[src/rtl/mem_port_arbiter.sv]
// mem_port_arbiter: shares one memory port between a fetch and a load/store requester.
// Define MEM_ARB_RR_EN for round-robin on contention; otherwise data has fixed priority.
module mem_port_arbiter #(
    parameter int ADDR_W  = 16,
    parameter int DATA_W  = 16,
    parameter int MEM_LAT = 1
) (
    input  logic              clock,
    input  logic              rst,
    input  logic              f_req,
    input  logic [ADDR_W-1:0] f_addr,
    output logic              f_ack,
    input  logic              d_req,
    input  logic              d_we,
    input  logic [ADDR_W-1:0] d_addr,
    input  logic [DATA_W-1:0] d_wdata,
    output logic              d_ack,
    output logic [DATA_W-1:0] rdata,
    output logic              mem_en,
    output logic              mem_we,
    output logic [ADDR_W-1:0] mem_addr,
    output logic [DATA_W-1:0] mem_wdata,
    input  logic [DATA_W-1:0] mem_rdata,
    output logic              busy
);
    typedef enum logic [1:0] {IDLE, ISSUE, WAIT, RESP} state_t;
    state_t     state;
    logic [2:0] cnt;
    logic       sel_d;
    logic       lat_we;
    logic       grant_d;
`ifdef MEM_ARB_RR_EN
    logic last_d;
    always_ff @(posedge clock or posedge rst)
        if (rst) last_d <= 1'b1;
        else if (state == IDLE && (f_req || d_req)) last_d <= grant_d;
    assign grant_d = d_req && !(f_req && last_d);
`else
    assign grant_d = d_req;
`endif
    always_ff @(posedge clock or posedge rst) begin
        if (rst) begin
            state     <= IDLE;
            cnt       <= '0;
            sel_d     <= 1'b0;
            lat_we    <= 1'b0;
            f_ack     <= 1'b0;
            d_ack     <= 1'b0;
            rdata     <= '0;
            mem_en    <= 1'b0;
            mem_we    <= 1'b0;
            mem_addr  <= '0;
            mem_wdata <= '0;
            busy      <= 1'b0;
        end else begin
            f_ack     <= 1'b0;
            d_ack     <= 1'b0;
            mem_en    <= 1'b0;
            mem_we    <= 1'b0;
            mem_addr  <= '0;
            mem_wdata <= '0;
            case (state)
                IDLE: if (f_req || d_req) begin
                    // mem_* registers double as the latched request during ISSUE
                    sel_d     <= grant_d;
                    lat_we    <= grant_d && d_we;
                    mem_en    <= 1'b1;
                    mem_we    <= grant_d && d_we;
                    mem_addr  <= grant_d ? d_addr : f_addr;
                    mem_wdata <= grant_d ? d_wdata : '0;
                    busy      <= 1'b1;
                    state     <= ISSUE;
                end
                ISSUE: begin
                    cnt   <= '0;
                    state <= WAIT;
                end
                WAIT: if (cnt == 3'(MEM_LAT - 1)) begin
                    if (!lat_we) rdata <= mem_rdata;
                    f_ack <= !sel_d;
                    d_ack <= sel_d;
                    state <= RESP;
                end else begin
                    cnt <= cnt + 3'd1;
                end
                RESP: begin
                    busy  <= 1'b0;
                    state <= IDLE;
                end
            endcase
        end
    end
endmodule

[config.mk]
export PLATFORM = asap7
export DESIGN_NAME = mem_port_arbiter
export DESIGN_NICKNAME = d
export VERILOG_FILES = /design/src/rtl/mem_port_arbiter.sv
export SDC_FILE = /design/constraint.sdc
export NUM_CORES = 1
export LEC_CHECK = 0
export BUFFER_PORTS_ARGS = -buffer_cell BUFx4_ASAP7_75t_R
export CORE_ASPECT_RATIO = 0.8
export CORE_MARGIN = 1
export CORE_UTILIZATION = 45
export CORNER = BC
export DETAILED_ROUTE_END_ITERATION = 6
export PLACE_DENSITY = 0.78
export SETUP_SLACK_MARGIN = 5.0
export SYNTH_ARGS = -nofsm -noshare
export SYNTH_HDL_FRONTEND = slang
export SYNTH_SLANG_ARGS = --single-unit
[constraint.sdc]
# times in ps, capacitances in fF
create_clock -name clock -period 150 [get_ports clock]
set_input_delay 0 -clock clock [delete_from_list [all_inputs] [get_ports clock]]
set_output_delay 0 -clock clock [all_outputs]
set_load 1 [all_outputs]
==> results of run 1 <==
worst reg2reg max path: stages (launching register included):
cell and delay [ps]:
DFFASRHQNx1 57, INVx2 16, BUFx6f 16, AND4x2 28, OR2x2 16
repair_timing:
action	in CTS	in global routing
endpoints found under the setup margin	29	48
cloned	1	1
gates resized for setup	3	10
pin swaps	1	2
hold buffers	105	15
hold endpoints to repair	111	15
setup buffers	1	1
path summary, 6_finish.rpt:
check                                    endpoint  depth (start not counted)
hold / removal             mem_addr[11]$_DFF_PP0_                          5
max in group asynchronous   rdata[11]$_DFFE_PP0P_                          6
min in group asynchronous   mem_addr[7]$_DFF_PP0_                          6
setup reg to reg             state[0]$_DFFE_PP0P_                          4
setup / recovery             state[0]$_DFFE_PP0P_                          4
hold reg to reg                   f_ack$_DFF_PP0_                          1
stage by stage:
stage | power (mW) | cell area [um^2] | hold slack (ps) | setup slack (ps)
2_1_floorplan | 1.68 | 41.9 | 2.28 | -1.91
3_3_place_gp | 2.12 | 56.1 | 20.0 | 5.18
3_5_place_dp | 2.14 | 56.1 | 20.0 | 4.27
4_1_cts | 2.69 | 65.9 | -7.17 | 3.04
5_1_grt | 2.84 | 67.5 | 2.93 | 1.18
6_report | 2.75 | 67.5 | 5.70 | 3.64
metal layers:
layer / share of wire, % / track usage, % / vias to the layer above
M3: 49 / 18.5 / 273
M1: - / - / 1395
M5: 6.1 / 4.47 / 0
M2: 31 / 19.7 / 1819
M7: 0 / 0 / -
M4: 14 / 5.17 / 66
M6: 0 / 0 / 0
kinds of logic after synthesis:
kind of cell / after synthesis / synth area share, %
AOI/OAI and AO/OA: 40 / 10.2
xor gates and xnor gates: 1 / 0.408
buffers and inverters: 76 / 9.95
DFF: 60 / 57.9
other: 1 / 0.111
and+or+nand+nor: 87 / 21.4
power breakdown:
part | internal (mW) | leakage [nW] | switching (mW)
clock | 0.244 | 1.31 | 0.216
combinational | 0.843 | 28.2 | 0.572
sequential | 0.783 | 6.61 | 0.0916
total | 1.87 | 36.1 | 0.880
sequential cells by signal, summed over array words and instances (netlist names):
| signal | flops |
|---|---|
| mem_we | 1 |
| sel_d | 1 |
| mem_wdata | 16 |
| mem_en | 1 |
| lat_we | 1 |
| f_ack | 1 |
| busy | 1 |
| cnt | 3 |
| d_ack | 1 |
| mem_addr | 16 |
| state | 2 |
| rdata | 16 |
placed cells by master, fill, tap and decap left out, types with 2 or more instances in the layout:
cell,count
AND2x2,54
AND3x1,2
AND5x2,2
AO21x1,19
AO32x1,2
BUFx12,2
BUFx2,130
BUFx3,4
BUFx4,121
BUFx6f,10
BUFx8,2
DFFASRHQNx1,60
INVx1,58
INVx2,4
NAND2x1,2
NOR2x1,4
OA21x2,16
OR2x2,3
OR5x1,16
TIEHIx1,60
cell type report:
cell class	count	area (um^2)	share of cell area (%)
repair buffers	256	23.0	34.1
flip-flops and latches	60	22.7	33.7
multi-input cells	129	12.9	19.1
inverters	62	2.77	4.10
tie cells	60	2.62	3.89
well taps	60	1.75	2.59
clock buffers	14	1.55	2.29
clock inverters	2	0.160	0.237
==> metrics, run 1 <==
Async S/R FF share, synth 100%; Worst path top cell family by delay flip-flops; Pwr Density approximately 40000 mW/mm^2; Worst Path Buf+Inv 2; crit path DAT 177 ps; crit-path max FO 5; Final Hold Viols 0; CP max-delay cell DFFASRHQNx1; wl on M2 322 um; top cells by count, synth INVx1 (62), DFFASRHQNx1 (60), AND2x2 (54); Finished Layout Cells around 640; Initial Util approximately 47%; LEAKAGE 36.1 nW; TritonCTS clock tree done; vias in the first global route 3460; GP Congestion 0.538; post-layout net count approximately 650; cells after synthesis 265; Yosys top cell area share 57.9%; Critical Path Max Stage Delay 57 ps; Cell variety after synth 24; Crit path required time between 150 and 200 ps; M4 WL 142 um; # fillers 360; Critical Path Start Type flop; Slew @ Worst Pin roughly 83 ps; setup TNS 0 ps; clock buffer depth 2; min-delay src d_addr[11]; Worst Setup SP state[1]$_DFFE_PP0P_; WL/cell 1.61 um; Seq/Total Area, Yosys between 50% and 60%; largest net degree at the start of global routing 39; run status finished clean; unrepaired setup endpoints after global routing true; vias per inst between 5 and 6; share of cells above drive strength 1 between 60% and 70%; CTS root buf BUFx2; cell taking the most area after synthesis DFFASRHQNx1; TritonRoute pass-1 iters 3; CP endpoint kind flop; WL final 1.04 mm; Min-Delay Path Class in -> reg; Core ar. roughly 84 um^2; minimum clock period 146 ps; 1st-iter DRT viols 76; via count 3553; most common cell in the netlist INVx1; final setup fails 0; GR Overflow Total 0; type of the worst setup path reg -> reg; GRT Overall Usage under 10%; clk slew on worst S/H paths 23 ps; Synth-to-Final Area Change 72.0%; die height ~10 um; #FFs+latches synth 60; worst vdd ir about 0.016 V; # rows 30; Final Util 80.4%; ys flop type DFFASRHQNx1; Skew-Pair Late Insertion Delay approximately 44 ps; # diodes 0; Die X 12.4 um; YS warnings 1; HPWL after detailed placement 669 um; R2R Setup Slk approximately 3.6 ps; H-tree depth 3; critical path, cell by cell INVx2 > BUFx6f > AND4x2 > OR2x2; fmax 6.83 GHz; Max Transition Viols Final 0; DR WL M3 508 um; Detail Route Antenna Nets 0; Clock Skew 3.05 ps; IO Port Bufs 121; Max-slew headroom 74.1%; first-pass GRT wire length 1.59 mm; Remaining DRCs 0; full die area 129 um^2; launch point of the worst reg-to-reg path state[1]$_DFFE_PP0P_; synth top area cells DFFASRHQNx1 (58%), AND2x2 (12%), INVx1 (6.9%), OR5x1 (4.8%), AO21x1 (4.2%); Boundary Pins 122; CTS sink count 60; maxcap violations 0; final cycle utilization of the critical path 97.6%; Syn Area/Cell 0.148 um^2; synthesized area between 30 and 40 um^2; Num CTS Buffers 9; placed cell count 503
No activity file was read; power rests on OpenSTA's default activity.
==> inputs of run 2 (changes only) <==
--- a/config.mk
+++ b/config.mk
@@ -12,6 +12,7 @@
 export CORNER = BC
 export DETAILED_ROUTE_END_ITERATION = 6
 export PLACE_DENSITY = 0.78
+export REMOVE_ABC_BUFFERS = 1
 export SETUP_SLACK_MARGIN = 5.0
 export SYNTH_ARGS = -nofsm -noshare
 export SYNTH_HDL_FRONTEND = slang
==> metrics, run 2 (synthesized netlist as in run 1, its figures left out) <==
largest registers mem_addr: 16 flops, mem_wdata: 16 flops, rdata: 16 flops; TritonRoute pass-1 iters 4; # fillers 368; Critical Path Start Type flop; wl on M2 around 310 um; clock buffer depth 2; Core ar. about 84 um^2; HPWL after detailed placement 664 um; via count 3583; Pwr Density roughly 41000 mW/mm^2; Crit path required time 192 ps; CTS root buf BUFx2; Remaining DRCs 0; full die area ~130 um^2; IO Port Bufs 121; GRT Overall Usage under 10%; Synth-to-Final Area Change 72.3%; maxcap violations 0; crit-path max FO 7; DR WL M3 around 500 um; GR Overflow Total 0; unrepaired setup endpoints after global routing true; final cycle utilization of the critical path 97.7%; placed cell count just over 500; Skew-Pair Late Insertion Delay approximately 45 ps; Slew @ Worst Pin 79.5 ps; Final Hold Viols 0; Detail Route Antenna Nets 0; setup TNS 0 ps; vias per inst 5.53; worst vdd ir 0.0198 V; LEAKAGE 36.1 nW; TritonCTS clock tree done; CP endpoint kind flop; most common cell after layout, fill and taps aside BUFx2; Die X 12.4 um; vias in the first global route about 3600; WL/cell 1.56 um; # diodes 0; M4 WL 127 um; most frequent cells in the layout BUFx2 (129), BUFx4 (121), INVx1 (60), DFFASRHQNx1 (60), TIEHIx1 (60); largest net degree at the start of global routing 23; GP Congestion 0.538; Max Transition Viols Final 0; post-layout net count 652; Boundary Pins 122; final worst slack 3.44 ps; fmax between 6 and 7 GHz; 1st-iter DRT viols 46; share of cells above drive strength 1 61.4%; dpl ws 0.231 ps; Clock Skew between 3 and 4 ps; Min-Delay Path Class in -> reg; Finished Layout Cells about 650; H-tree depth 3; Max-slew headroom 75.2%; final setup fails 0; first-pass GRT wire length 1.59 mm; Initial Util 46.8%; WL final 1.01 mm; # rows 30; Num CTS Buffers 9; clk slew on worst S/H paths 23 ps; run status finished clean; crit path DAT 189 ps; type of the worst setup path reg -> reg; minimum clock period 147 ps; die height roughly 10 um; CTS sink count 60
## run 2: final cells by class
cell class / count / area, um^2 / share of cell area (%)
Sequential cell: 60 / 22.7 / 33.6
Clock buffer: 14 / 1.65 / 2.43
Multi-Input combinational cell: 129 / 12.9 / 19.0
Tap cell: 60 / 1.75 / 2.58
Inverter: 62 / 2.74 / 4.05
Tie cell: 60 / 2.62 / 3.88
Timing Repair Buffer: 261 / 23.2 / 34.2
Clock inverter: 2 / 0.146 / 0.215
## run 2: layer usage
metal | global-route usage [%] | part of all wire, %
M2 | 18.0 | 31
M6 | 0 | 0
M4 | 5.33 | 13
M5 | 4.95 | 6.8
M7 | 0 | 0
M3 | 19.7 | 50
## run 2: path summary, 6_finish.rpt
| path | from | to | slack [ps] | depth (start not counted) |
|---|---|---|---|---|
| worst max-delay path | state[1]$_DFFE_PP0P_ | mem_addr[14]$_DFF_PP0_ | 3 | 4 |
| worst max register to register | state[1]$_DFFE_PP0P_ | mem_addr[14]$_DFF_PP0_ | 3 | 4 |
| worst min-delay path | d_addr[1] | mem_addr[1]$_DFF_PP0_ | 5 | 5 |
| min in group asynchronous | rst | busy$_DFFE_PP0P_ | 14 | 6 |
| max in group asynchronous | rst | rdata[14]$_DFFE_PP0P_ | 107 | 6 |
| worst min register to register | sel_d$_DFFE_PP0P_ | f_ack$_DFF_PP0_ | 45 | 1 |
## run 2: worst max-delay path: stages, from the launching register on
cell and delay, ps:
DFFASRHQNx1 52, BUFx3 19, OA211x2 36, BUFx4f 20
AND2x2 16
## run 2: repair_timing
action | 4_1_cts | 5_1_grt
setup buffers | 1 | 3
setup endpoints to repair | 29 | 33
endpoints found under the hold margin | 68 | 14
hold buffers | 106 | 14
gates cloned | 1 | 1
pin swaps | 0 | 1
gates resized for setup | 1 | 5
## run 2: power by group
part	internal [mW]	switching, mW	leakage (nW)
registers	0.783	0.0872	6.61
clock network	0.265	0.216	1.40
logic	0.838	0.574	28.1
total	1.89	0.878	36.1
## run 2: through the flow
stage | power [mW] | hold slack [ps] | instance area, um^2 | utilization, %
2_1_floorplan | 1.60 | 2.29 | 40.7 | -
4_1_cts | 2.72 | -6.51 | 66.2 | 78.9
5_1_grt | 2.85 | 3.07 | 67.7 | 80.6
3_3_place_gp | 2.14 | 18.3 | 56.3 | 67.1
3_5_place_dp | 2.15 | 18.8 | 56.3 | 67.1
6_report | 2.76 | 5.32 | 67.7 | 80.6
